File: src/rtl/sync_rr_scheduler_pkg.sv
// -----------------------------------------------------------------------------
// sync_rr_scheduler_pkg
//   Shared defaults and helpers for the round-robin scheduler slice.
//   Contents:
//     N_DEFAULT, W_DEFAULT, DEPTH_DEFAULT : default requester count,
//                                           operand width and tag FIFO depth
//     clog2_min1()                        : index width that is never zero
// -----------------------------------------------------------------------------
package sync_rr_scheduler_pkg;

  localparam int N_DEFAULT     = 4;
  localparam int W_DEFAULT     = 16;
  localparam int DEPTH_DEFAULT = 4;

  // Width needed to index 'n' items.  It is never zero, so a 1-entry range
  // still produces a legal 1-bit vector.
  function automatic int clog2_min1(input int n);
    return (n > 1) ? $clog2(n) : 1;
  endfunction

endpackage

File: src/rtl/sync_tag_fifo.sv
// -----------------------------------------------------------------------------
// sync_tag_fifo
//   Small FIFO that holds requester tags for transactions that are in flight
//   through the shared function unit.  Storage is registered.  The head is
//   read combinationally, so the response path can route a result in the
//   same cycle it arrives.  There is no bypass: a tag pushed in a cycle
//   becomes visible at the head in the following cycle at the earliest.
//   Ports:
//     clk        in   clock, all state on posedge
//     nrst       in   asynchronous active-low reset (empties the FIFO)
//     push       in   write push_data (ignored when full)
//     push_data  in   tag to store
//     pop        in   drop the head entry (ignored when empty)
//     full       out  occupancy == DEPTH (start-of-cycle value)
//     empty      out  occupancy == 0
//     head       out  oldest stored tag
// -----------------------------------------------------------------------------
module sync_tag_fifo
  import sync_rr_scheduler_pkg::*;
#(
  parameter int W     = 2,
  parameter int DEPTH = 4
) (
  input  logic         clk,
  input  logic         nrst,
  input  logic         push,
  input  logic [W-1:0] push_data,
  input  logic         pop,
  output logic         full,
  output logic         empty,
  output logic [W-1:0] head
);

  localparam int            AW         = clog2_min1(DEPTH);
  localparam logic [AW:0]   FULL_COUNT = (AW+1)'(DEPTH);

  logic [W-1:0]  mem_reg [DEPTH];
  logic [AW-1:0] wr_ptr_reg;
  logic [AW-1:0] rd_ptr_reg;
  logic [AW:0]   count_reg;
  logic          push_ok;
  logic          pop_ok;

  assign full    = (count_reg == FULL_COUNT);
  assign empty   = (count_reg == '0);
  assign push_ok = push & ~full;
  assign pop_ok  = pop & ~empty;
  assign head    = mem_reg[rd_ptr_reg];

  // Pointers wrap naturally because DEPTH is a power of two.
  always_ff @(posedge clk or negedge nrst) begin
    if (!nrst) begin
      wr_ptr_reg <= '0;
      rd_ptr_reg <= '0;
      count_reg  <= '0;
    end else begin
      if (push_ok) wr_ptr_reg <= wr_ptr_reg + 1'b1;
      if (pop_ok)  rd_ptr_reg <= rd_ptr_reg + 1'b1;
      case ({push_ok, pop_ok})
        2'b10:   count_reg <= count_reg + 1'b1;
        2'b01:   count_reg <= count_reg - 1'b1;
        default: count_reg <= count_reg;
      endcase
    end
  end

  // Entry contents are only meaningful between the pointers, so the
  // storage array itself needs no reset.
  always_ff @(posedge clk) begin
    if (push_ok) mem_reg[wr_ptr_reg] <= push_data;
  end

endmodule

File: src/rtl/sync_rr_scheduler.sv
// -----------------------------------------------------------------------------
// sync_rr_scheduler
//   Shares one in-order synchronous function unit between N requesters.
//   A rotating-priority arbiter picks one requester and forwards its operand
//   over the unit's valid/ready input.  The requester index is queued in a
//   tag FIFO, and each result coming back is steered to the requester at the
//   FIFO head.
//   Ports:
//     clk, nrst                 clock / asynchronous active-low reset
//     req_valid/ready/data      N request channels (data packed N*W)
//     rsp_valid/ready, rsp_data N response channels, one shared data bus
//     fn_in_valid/ready, fn_in0 operand handshake toward the unit
//     fn_out_valid/ready, fn_out0 result handshake from the unit
//     busy                      transactions outstanding (tag FIFO not empty)
//     err                       sticky: a result arrived with no tag queued
// -----------------------------------------------------------------------------
module sync_rr_scheduler
  import sync_rr_scheduler_pkg::*;
#(
  parameter int N     = N_DEFAULT,
  parameter int W     = W_DEFAULT,
  parameter int DEPTH = DEPTH_DEFAULT
) (
  input  logic           clk,
  input  logic           nrst,
  input  logic [N-1:0]   req_valid,
  output logic [N-1:0]   req_ready,
  input  logic [N*W-1:0] req_data,
  output logic [N-1:0]   rsp_valid,
  input  logic [N-1:0]   rsp_ready,
  output logic [W-1:0]   rsp_data,
  output logic           fn_in_valid,
  input  logic           fn_in_ready,
  output logic [W-1:0]   fn_in0,
  input  logic           fn_out_valid,
  output logic           fn_out_ready,
  input  logic [W-1:0]   fn_out0,
  output logic           busy,
  output logic           err
);

  localparam int               TAG_W    = clog2_min1(N);
  localparam logic [TAG_W-1:0] LAST_IDX = TAG_W'(N-1);
  localparam logic [TAG_W:0]   N_WIDE   = (TAG_W+1)'(N);

  logic [TAG_W-1:0] ptr_reg;
  logic [TAG_W-1:0] ptr_next;
  logic [TAG_W-1:0] grant_idx;
  logic             grant_found;
  logic [TAG_W:0]   cand;
  logic             run_reg;
  logic             err_reg;
  logic             can_issue;
  logic             issue_fire;
  logic             pop_fire;
  logic             rsp_any;
  logic             fifo_full;
  logic             fifo_empty;
  logic [TAG_W-1:0] head_tag;

  // Rotating priority search: the first valid requester starting at ptr_reg,
  // wrapping modulo N.  The extra bit in 'cand' holds ptr+k before the wrap.
  always_comb begin
    grant_idx   = ptr_reg;
    grant_found = 1'b0;
    cand        = '0;
    for (int k = 0; k < N; k++) begin
      cand = {1'b0, ptr_reg} + (TAG_W+1)'(k);
      if (cand >= N_WIDE) cand = cand - N_WIDE;
      if (!grant_found && req_valid[cand[TAG_W-1:0]]) begin
        grant_idx   = cand[TAG_W-1:0];
        grant_found = 1'b1;
      end
    end
  end

  // run_reg keeps the request side quiet while reset is held and until the
  // first clock after release.  fn_in_valid never looks at fn_in_ready, so
  // there is no combinational path through the unit's handshake.
  assign can_issue   = run_reg & grant_found & ~fifo_full;
  assign fn_in_valid = can_issue;
  assign fn_in0      = req_data[grant_idx*W +: W];
  assign issue_fire  = can_issue & fn_in_ready;

  // Response routing follows the oldest outstanding tag.
  assign rsp_any      = fn_out_valid & ~fifo_empty;
  assign fn_out_ready = ~fifo_empty & rsp_ready[head_tag];
  assign pop_fire     = fn_out_valid & fn_out_ready;
  assign rsp_data     = fn_out0;
  assign busy         = ~fifo_empty;
  assign err          = err_reg;

  for (genvar gi = 0; gi < N; gi++) begin : g_chan
    assign req_ready[gi] = issue_fire & (grant_idx == TAG_W'(gi));
    assign rsp_valid[gi] = rsp_any & (head_tag == TAG_W'(gi));
  end

  // After a grant the requester just served gets the lowest priority.
  always_comb begin
    ptr_next = ptr_reg;
    if (issue_fire) ptr_next = (grant_idx == LAST_IDX) ? '0 : grant_idx + 1'b1;
  end

  always_ff @(posedge clk or negedge nrst) begin
    if (!nrst) begin
      ptr_reg <= '0;
      run_reg <= 1'b0;
      err_reg <= 1'b0;
    end else begin
      ptr_reg <= ptr_next;
      run_reg <= 1'b1;
      if (fn_out_valid && fifo_empty) err_reg <= 1'b1;
    end
  end

  sync_tag_fifo #(
    .W     (TAG_W),
    .DEPTH (DEPTH)
  ) u_tag_fifo (
    .clk       (clk),
    .nrst      (nrst),
    .push      (issue_fire),
    .push_data (grant_idx),
    .pop       (pop_fire),
    .full      (fifo_full),
    .empty     (fifo_empty),
    .head      (head_tag)
  );

endmodule

File: config.mk
export PLATFORM = ihp-sg13g2
export DESIGN_NAME = sync_rr_scheduler
export DESIGN_NICKNAME = d
export VERILOG_FILES = /design/src/rtl/sync_rr_scheduler_pkg.sv /design/src/rtl/sync_tag_fifo.sv /design/src/rtl/sync_rr_scheduler.sv
export SDC_FILE = /design/constraint.sdc
export NUM_CORES = 1
export LEC_CHECK = 0
export BUFFER_PORTS_ARGS = -buffer_cell sg13g2_buf_2
export CAP_MARGIN = 5
export CELL_PAD_IN_SITES_DETAIL_PLACEMENT = 1
export CELL_PAD_IN_SITES_GLOBAL_PLACEMENT = 2
export CORE_MARGIN = 20
export CORE_UTILIZATION = 23
export CTS_CLUSTER_SIZE = 6
export DETAILED_ROUTE_END_ITERATION = 6
export GPL_TIMING_DRIVEN = 0
export HOLD_SLACK_MARGIN = 0.03
export PLACE_DENSITY_LB_ADDON = 0.2
export SLEW_MARGIN = 0
export SYNTH_ARGS = -nofsm -noshare
export SYNTH_HDL_FRONTEND = slang
export SYNTH_HIERARCHICAL = 1
export SYNTH_SLANG_ARGS = --single-unit
File: constraint.sdc
create_clock -name clk -period 1.3 [get_ports clk]
set_clock_uncertainty 0.05 [all_clocks]
set_input_delay 0 -clock clk [delete_from_list [all_inputs] [get_ports clk]]
set_output_delay 0 -clock clk [all_outputs]
set_load 0.05 [all_outputs]
==> qor.txt, run 1 <==
Die area -> 27600 sq um
Worst setup path startpoint -> ptr_reg[0]
Placed Cells -> 426
Die Span X -> 166 um
ANT cells -> 0
Fillers -> 1110
Number of antenna violations at the first check in global routing -> 0
Share of cells above drive strength 1 -> 0.476
Vias/cell -> 5.52
Post-DP HPWL -> 11400 um
Crit end category -> output pin
Vias in the first global route -> 2985
Non-Filler Instances -> 506
Area grow syn2layout -> 84.0%
Gr ovfl total -> 0
Metal3 wire length -> 6550 um
Flop2flop setup slack -> -0.13 ns
Count of cell types in the netlist -> 36
Core Area -> 15200 sq um
Clock Latency Late Sink -> 0.19 ns
Global Route Usage Sum -> 0.0677
WL Metal4 -> 290 um
Slew @ Worst Pin -> 0.251 ns
Leakage -> 0.541 uW
Required time worst endpoint -> 1.25 ns
Largest net degree at the start of global routing -> 9
Drt pass-1 iters -> 5
Total of max-cap violations -> 0
Die Y-Extent -> 166 um
Compound-Gate Fraction of Synth Area -> 0.255
WHS -> 0.0389 ns
TritonCTS Buffers -> 5
Post-Syn Area per Cell -> 13.2 sq um
Setup CP Type -> register to output pin
CP arrival -> 1.40 ns
# DRC -> 0
DR top layer -> Metal4
Synth Warn # -> 4
Hold Crit Class -> primary input to register
Vias -> 2795
Simple-gate share of the synthesized area -> 0.247
Final WS setup -> -0.148 ns
CTS H-tree depth -> 2
Placer Congestion -> 0.597
Max-fanout violation count -> 0
Tap cells -> 0
Max reg flops -> 8
Yosys reg bits -> 19
Mapped cell area -> 3660 sq um
TritonCTS clock tree -> done
Power density over cell area -> 921 nW/um^2
First-pass GRT wire length -> 21300 um
Max Root-Sink Buffers -> 2
Startpoint types -> register
Peak supply drop -> 20200 uV
Headroom to the max-slew limit -> 0.900
Fmax -> 0.691 GHz
Top_reg_cell synth -> dfrbpq_1
Crit share post-route -> 1.11
Pwr Total -> 6210 uW
Worst-path maximum fanout -> 8
Fin. Hold Viols -> 0
Initial drt markers -> 110
Syn Inst Count -> 277
Number of I/O pins -> 136
I/O Buffers -> 118
Metal2 Routed Length -> 8410 um
Sequential share of the synthesized area -> 0.254
Largest family of logic cells by synthesized area -> compound AO/OA/AOI/OAI gates
Initial Util -> 0.241
Number of setup violations in the final report -> 34
Unrepaired setup endpoints after global routing -> yes
Nets@finish -> 599
Row cnt -> 32
Clock sink total -> 19
Failing checks -> negative setup slack
Post-Place Worst Slack -> -0.557 ns
Post-layout minimum cycle time -> 1.45 ns
XOR/XNOR Fraction of Synth Area -> 0.0198
Fin util -> 0.443
Clock-pin slew on the worst setup and hold paths -> 0.04 ns
Clk root buf -> buf_4
Pins Over Slew Limit -> 0
Min-Delay Startpoint -> req_valid[2]
Final wirelength -> 15200 um
Worst r2r src -> u_tag_fifo/rd_ptr_reg[0]
Routed len/inst -> 30.1 um
Status -> finished with violations
Post-synthesis mux area share -> 0.0916
Final antenna-violating net count -> 0
-- stage by stage --
step | setup TNS (ns) | cell area (sq um)
6_report | -3.59 | 6740
5_1_grt | -6.94 | 6740
4_1_cts | -4.48 | 6210
3_5_place_dp | -12.57 | 4990
3_3_place_gp | -1.99 | 4810
2_1_floorplan | -3.89 | 3740
-- kinds of logic (layout without fill, tap and decap cells) --
group / Yosys count / in the layout
compound gates: 98 / 98
flops: 19 / 19
mux: 15 / 15
xor+xnor: 5 / 5
buf+inv: 51 / 273
other cells: 2 / 9
simple gates: 87 / 87
-- critical path: stages (launching register included) --
cell and delay (ns):
dfrbpq_2 0.20, nand2b_1 0.11, buf_2 0.10, nand2b_2 0.15, buf_2 0.11, buf_2 0.10
and3_1 0.10, a21oi_2 0.10, a22oi_1 0.12, buf_8 0.12
-- final cells by class --
type / count / area (sq um) / share of cell area
clock buffers: 5 / 72.6 / 0.0108
plain buffers: 36 / 434 / 0.0644
repair buffers: 220 / 2650 / 0.394
tie cells: 9 / 65.3 / 0.00969
multi-input cells: 205 / 2450 / 0.363
flip-flops and latches: 19 / 942 / 0.140
clock inverters: 1 / 5.44 / 0.000808
inverters: 11 / 116 / 0.0172
-- synth_stat cells, types with 2 or more instances --
cell      number  area [sq um]
a21o_1         2          25.4
a21oi_1       37           336
a22oi_1       18           195
and2_1         4          36.3
and3_1        33           419
buf_1         16           116
buf_2         19           172
buf_8          4          94.3
dfrbpq_1      19           931
inv_1         10          54.4
mux2_1        10           181
mux2_2         2          39.9
mux4_1         3           114
nand2_1        9          65.3
nand2b_1       5          45.4
nand3_1        2          18.1
nor2_1         9          65.3
nor2b_1        4          36.3
nor3_1        10          90.7
nor4_1         2          21.8
o21ai_1       40           363
tiehi          2          14.5
xnor2_1        2          29.0
xor2_1         3          43.5
-- placed cells by master, fill, tap and decap left out, types with 7 or more instances in the layout --
| cell type | instances |
|---|---|
| a21oi_1 | 23 |
| a21oi_2 | 15 |
| a22oi_1 | 18 |
| and3_1 | 33 |
| buf_1 | 75 |
| buf_16 | 8 |
| buf_2 | 123 |
| buf_4 | 16 |
| buf_8 | 37 |
| dfrbpq_1 | 13 |
| inv_1 | 7 |
| mux2_1 | 10 |
| nand2_2 | 7 |
| nor3_2 | 9 |
| o21ai_1 | 40 |
| tiehi | 9 |
-- power breakdown --
part           switching [uW]  internal [uW]  total, uW
Sequential                149           1140       1290
Combinational            2270           2370       4640
Clock                     135            144        279
-- path summary, 6_finish.rpt --
kind | to | cells after the start
max | fn_in0[8] | 9
min | ptr_reg[1] | 3
max reg2reg | u_tag_fifo/count_reg[1] | 7
min reg2reg | err | 1
max in group asynchronous | u_tag_fifo/wr_ptr_reg[1] | 3
min in group asynchronous | u_tag_fifo/count_reg[2] | 2
-- metal layers --
metal   up-vias  GRT usage
Metal5        -          0
Metal4        0          0
Metal3       50      0.106
Metal2     1289      0.172
Metal1     1456          -
-- timing repair --
| action | 4_1_cts | 5_1_grt |
|---|---|---|
| pin swaps | 27 | 21 |
| setup buffers | 52 | 32 |
| endpoints found under the hold margin | 4 | 0 |
| gates resized for setup | 129 | 53 |
| hold buffers | 2 | 0 |
| endpoints found under the setup margin | 38 | 38 |
Note: power is estimated with default switching activity, not from simulation.
==> run 2: changes to the inputs <==
- BUFFER_PORTS_ARGS: -buffer_cell sg13g2_buf_2 -> default
- CORE_UTILIZATION: 23 -> 29
- DONT_BUFFER_PORTS: default -> 1
==> run 2 against run 1 <==
  * The flow still finishes with violations (negative setup slack)
  * Sequential power about the same
  * Via count is 19% lower
  * Clock-buffer cell count increased by 2
  * Critical path type is now register to register
==> qor.txt, run 2 (same netlist as run 1, synthesis figures left out) <==
Status -> finished with violations
Failing checks -> negative setup slack
Peak supply drop -> 10900 uV
Number of setup violations in the final report -> 36
Fin. Hold Viols -> 0
ANT cells -> 0
Power share of the clock group -> 0.055
Row cnt -> 29
Share of cells above drive strength 1 -> 0.316
Commonest cells after routing, fill and taps aside -> 68 x buf_1, 40 x o21ai_1, 33 x and3_1
Setup TNS -> -8.95 ns
Slew @ Worst Pin -> 0.526 ns
Setup CP Type -> register to register
Post-Place Worst Slack -> -0.866 ns
Clock-pin slew on the worst setup and hold paths -> 0.05 ns
Comb power frac -> 0.711
Gr ovfl total -> 0
Number of I/O pins -> 136
Drt pass-1 iters -> 4
Required time worst endpoint -> 1.32 ns
First-pass GRT wire length -> 17900 um
Crit share post-route -> 1.26
Tap cells -> 0
Post-DP HPWL -> 9750 um
Global Route Usage Sum -> 0.0698
Die Y-Extent -> 152 um
Initial Util -> 0.299
Final WS setup -> -0.342 ns
Startpoint types -> register
Final antenna-violating net count -> 0
Vias -> 2253
Worst-path maximum fanout -> 4
Most common cell after layout, fill and taps aside -> buf_1
Net Sw Frac -> 0.431
Post-layout minimum cycle time -> 1.64 ns
Flop pwr share -> 0.234
Routed len/inst -> 33.5 um
TritonCTS clock tree -> done
Clock sink total -> 19
Initial drt markers -> 90
Number of antenna violations at the first check in global routing -> 0
Placer Congestion -> 0.598
Largest net degree at the start of global routing -> 12
Area grow syn2layout -> 49.7%
Max reg flops -> 8
# DRC -> 0
Fillers -> 882
Max Root-Sink Buffers -> 2
TritonCTS Buffers -> 5
Total of max-cap violations -> 0
Clock Latency Late Sink -> 0.19 ns
Fmax -> 0.609 GHz
I/O Buffers -> 0
Vias/cell -> 6.02
NetSw -> 2350 uW
CP arrival -> 1.66 ns
Die area -> 23200 sq um
Headroom to the max-slew limit -> 0.790
CTS H-tree depth -> 2
Power density over cell area -> 995 nW/um^2
Leakage -> 0.436 uW
Nets@finish -> 465
Die Span X -> 152 um
Core Area -> 12300 sq um
WHS -> 0.0606 ns
Hold Crit Class -> primary input to register
Unrepaired setup endpoints after global routing -> yes
Pins Over Slew Limit -> 0
Power Internal -> 3110 uW
Crit end category -> register
Max-fanout violation count -> 0
Vias in the first global route -> 2399
Clk root buf -> buf_4
Final wirelength -> 12500 um
==> run 2: area by class of cell <==
cell class                      count  area, sq um  area share
Buffer                             34          501      0.0913
Clock buffer                        7         87.1      0.0159
Clock inverter                      1         5.44    0.000992
Inverter                           11         85.3      0.0155
Multi-Input combinational cell    205         2470       0.450
Sequential cell                    19          942       0.172
Tie cell                            9         65.3      0.0119
Timing Repair Buffer               88         1330       0.242
==> run 2: what timing repair did <==
item | in CTS | in global routing
setup buffers | 38 | 25
hold buffers | 5 | 0
resized for setup | 108 | 40
pin swaps | 33 | 51
setup endpoints to repair | 42 | 43
hold endpoints to repair | 13 | 0
==> run 2: worst max-delay path, stage by stage (launching register included) <==
cell	delay (ns)
dfrbpq_2	0.21
nor2_2	0.04
and2_2	0.09
nor3_2	0.34
nand2_2	0.16
inv_4	0.05
buf_8	0.07
buf_16	0.06
buf_8	0.07
buf_8	0.06
mux2_1	0.11
nor2_2	0.04
nor3_2	0.09
a21o_1	0.08
==> run 2: path summary, 6_finish.rpt <==
kind                                               start                        to  slack, ns  depth (start not counted)
worst max-delay path             u_tag_fifo/count_reg[0]   u_tag_fifo/count_reg[0]      -0.34                         13
worst min-delay path                         fn_in_ready                ptr_reg[1]       0.06                          5
worst max register to register   u_tag_fifo/count_reg[0]   u_tag_fifo/count_reg[0]      -0.34                         13
worst min register to register  u_tag_fifo/rd_ptr_reg[1]  u_tag_fifo/rd_ptr_reg[1]       0.26                          1
max in group asynchronous                           nrst   u_tag_fifo/count_reg[0]       0.55                          2
min in group asynchronous                           nrst   u_tag_fifo/count_reg[2]       0.32                          1
==> run 2: per-layer routing <==
| metal | wire, um | track usage | up-vias |
|---|---|---|---|
| Metal1 | - | - | 1194 |
| Metal2 | 6740 | 0.174 | 1036 |
| Metal3 | 5650 | 0.112 | 21 |
| Metal4 | 123 | 0.000787 | 2 |
| Metal5 | 11 | 0 | - |
==> run 2: through the flow <==
stage	cell area, sq um	total power [uW]	std cells	utilization
after floorplan	3740	3380	284	-
after global placement	3740	3820	284	0.305
after detailed placement	3910	3910	307	0.319
after CTS	5040	5110	352	0.411
after global routing	5480	5740	374	0.447
final	5480	5460	374	0.447
==> run 2: power by group through the flow <==
stage	Clock (uW)	Combinational [uW]	Sequential (uW)
floorplan	0	2130	1260
global placement	0	2510	1310
detailed placement	0	2610	1310
CTS	309	3530	1280
global route	338	4110	1300
finish	303	3880	1280
==> run 3: changes to the inputs <==
- CORE_UTILIZATION: 29 -> 33
- GPL_TIMING_DRIVEN: 0 -> default
- SYNTH_HIERARCHICAL: 1 -> default
==> run 3 against run 2 <==
  * The flow still finishes with violations (negative setup slack)
  * Sequential share of layout area up 6.5 points
  * Largest cell class unchanged
  * Cell count fell by 43%
  * Clock-buffer cell count did not move
  * Final area down 28%
  * Clock power fell by 4%
  * Combinational power decreased by 24%
  * Maximum frequency up 22%
  * Synthesized cell count is 47% lower
  * Non-clock buffer count decreased by 49
  * Critical path depth decreased by 5
  * Hold slack worse by 0.023 ns
  * Sequential power increased by 5%
==> qor.txt, run 3 <==
Fmax -> 0.744 GHz
Headroom to the max-slew limit -> 0.902
Slew @ Worst Pin -> 0.247 ns
Nets@finish -> 303
Critical-path cell list -> buf_8 -> or2_1 -> a21oi_2 -> a221oi_1 -> buf_4 -> buf_16 -> mux4_1 -> buf_8
Max-fanout violation count -> 0
TritonCTS clock tree -> done
Register area -> 936 sq um
Post-DP HPWL -> 6210 um
Clk root buf -> buf_4
Vias -> 1235
Unrepaired setup endpoints after global routing -> yes
Clock-pin slew on the worst setup and hold paths -> 0.04 ns
Most common cell after layout, fill and taps aside -> buf_1
Post-Syn Area per Cell -> 18.6 sq um
# DRC -> 0
Fin util -> 0.501
CTS H-tree depth -> 2
Largest net degree at the start of global routing -> 12
Worst-path maximum fanout -> 8
Share of cells above drive strength 1 -> 0.236
Crit path top cell by count -> buf_8
Syn Inst Count -> 147
Crit share post-route -> 1.03
Max Root-Sink Buffers -> 2
Fin. Hold Viols -> 0
Mapped cell area -> 2740 sq um
Failing checks -> negative setup slack
Gr ovfl total -> 0
Drt pass-1 iters -> 4
Synth Warn # -> 1
Top_reg_cell synth -> dfrbpq_1
Number of setup violations in the final report -> 16
Power density over cell area -> 1160 nW/um^2
Max reg flops -> 8
Clock Latency Late Sink -> 0.19 ns
Peak supply drop -> 7990 uV
TritonCTS Buffers -> 5
Area leader, netlist -> dfrbpq_1
CP max stage cell -> dfrbpq_2
Metal2 Routed Length -> 4510 um
Multi-input gate area -> 1600 sq um
Required time worst endpoint -> 1.25 ns
Number of antenna violations at the first check in global routing -> 0
DR top layer -> Metal4
First-pass GRT wire length -> 11400 um
Status -> finished with violations
Initial drt markers -> 68
Fillers -> 496
Setup TNS -> -0.339 ns
I/O Buffers -> 0
Vias in the first global route -> 1374
Final wirelength -> 8040 um
Die area -> 17200 sq um
Total of max-cap violations -> 0
Metal3 wire length -> 3520 um
WL Metal4 -> 11 um
Final antenna-violating net count -> 0
ANT cells -> 0
Largest cells by area after synthesis -> dfrbpq_1 34%, mux4_1 26%, mux2_1 6.0%
Share of the synthesized area in the top cell type -> 0.340
Pins Over Slew Limit -> 0
Sequential share of the synthesized area -> 0.340
Row cnt -> 23
Max stage delay on crit path -> 0.22 ns
Post-layout minimum cycle time -> 1.34 ns
Global Route Usage Sum -> 0.0625
Leakage -> 0.268 uW
Number of I/O pins -> 136
Vias/cell -> 5.83
Area grow syn2layout -> 44.2%
Hold Crit Class -> primary input to register
Tap cells -> 0
Die Span X -> 131 um
Die Y-Extent -> 131 um
Top post-synthesis cells by count -> 19 x dfrbpq_1, 19 x mux4_1, 18 x buf_1, 9 x mux2_1, 9 x nor2_1
Clock sink total -> 19
Count of cell types in the netlist -> 29
Yosys reg bits -> 19
Startpoint types -> register
CP arrival -> 1.29 ns
Initial Util -> 0.347
Routed len/inst -> 37.9 um
Core Area -> 7890 sq um
Final WS setup -> -0.0438 ns
Crit end category -> output pin
Setup CP Type -> register to output pin
Commonest cells after routing, fill and taps aside -> 27 x buf_1, 22 x buf_8, 19 x mux4_1
Placer Congestion -> 0.649
run 3: cell types whose count changed after synthesis, sizes merged, moves of 4 or more:
cell and delta:
and3 -31, o21ai -33, buf -16, or2 +4, a21oi -36, a22oi -18, inv -4, xnor2 +4
mux4 +16
run 3: area by class of cell:
type / instances / area share
multi-input combinational: 96 / 0.405
timing repair buffer: 73 / 0.308
sequential: 19 / 0.237
clock buffer: 7 / 0.0220
tie: 9 / 0.0165
inverter: 7 / 0.0101
clock inverter: 1 / 0.00138
run 3: worst max-delay path, delay by kind of cell (launching register included):
family	cells	cell delay, ns
flip-flops	1	0.22
AND/OR/NAND/NOR	1	0.08
buffers and inverters	4	0.45
AO/OA/AOI/OAI	2	0.20
multiplexers	1	0.16
run 3: final timing paths:
kind	startpoint	cells after the start	slack [ns]	end
max	ptr_reg[1]	8	-0.04	fn_in0[3]
min	fn_out_valid	3	0.04	u_tag_fifo.rd_ptr_reg[0]
max reg2reg	u_tag_fifo.rd_ptr_reg[0]	5	0.04	u_tag_fifo.count_reg[1]
min reg2reg	u_tag_fifo.rd_ptr_reg[1]	1	0.27	u_tag_fifo.rd_ptr_reg[1]
max in group asynchronous	nrst	2	0.59	ptr_reg[0]
min in group asynchronous	nrst	1	0.31	u_tag_fifo.count_reg[2]
run 3: routing by layer:
metal / global-route usage / vias to the layer above
Metal1: - / 674
Metal2: 0.160 / 555
Metal3: 0.0978 / 6
Metal4: 0 / 0
Metal5: 0 / -
run 3: where the power goes:
part / total [uW] / internal, uW / switching, uW
Combinational: 2950 / 1580 / 1370
Clock: 292 / 161 / 131
Sequential: 1350 / 1180 / 175
run 3: what timing repair did:
action | in CTS | in global routing
hold buffers | 18 | 0
endpoints found under the setup margin | 21 | 22
hold endpoints to repair | 28 | 0
resized for setup | 16 | 10
setup buffers | 8 | 5
pin swaps | 3 | 5
run 3: stage by stage:
step                      area [sq um]  power [uW]  setup slack, ns  hold WS [ns]  std cells
after floorplan                   2810        3150          0.00121        0.0470        155
after global placement            3240        3860           0.0303       -0.0498        172
after detailed placement          3240        3910          -0.0123       -0.0498        172
after CTS                         3840        4520          -0.0292        0.0416        206
after global routing              3950        4800           -0.117        0.0602        212
final                             3950        4590          -0.0438        0.0377        212
run 3: logic make-up after synthesis:
family	Yosys count	share of synthesized area
AO/OA/AOI/OAI	14	0.0536
XOR/XNOR	7	0.0371
buffers and inverters	31	0.0887
flip-flops	19	0.340
multiplexers	28	0.324
other	1	0.00265
AND/OR/NAND/NOR	47	0.154
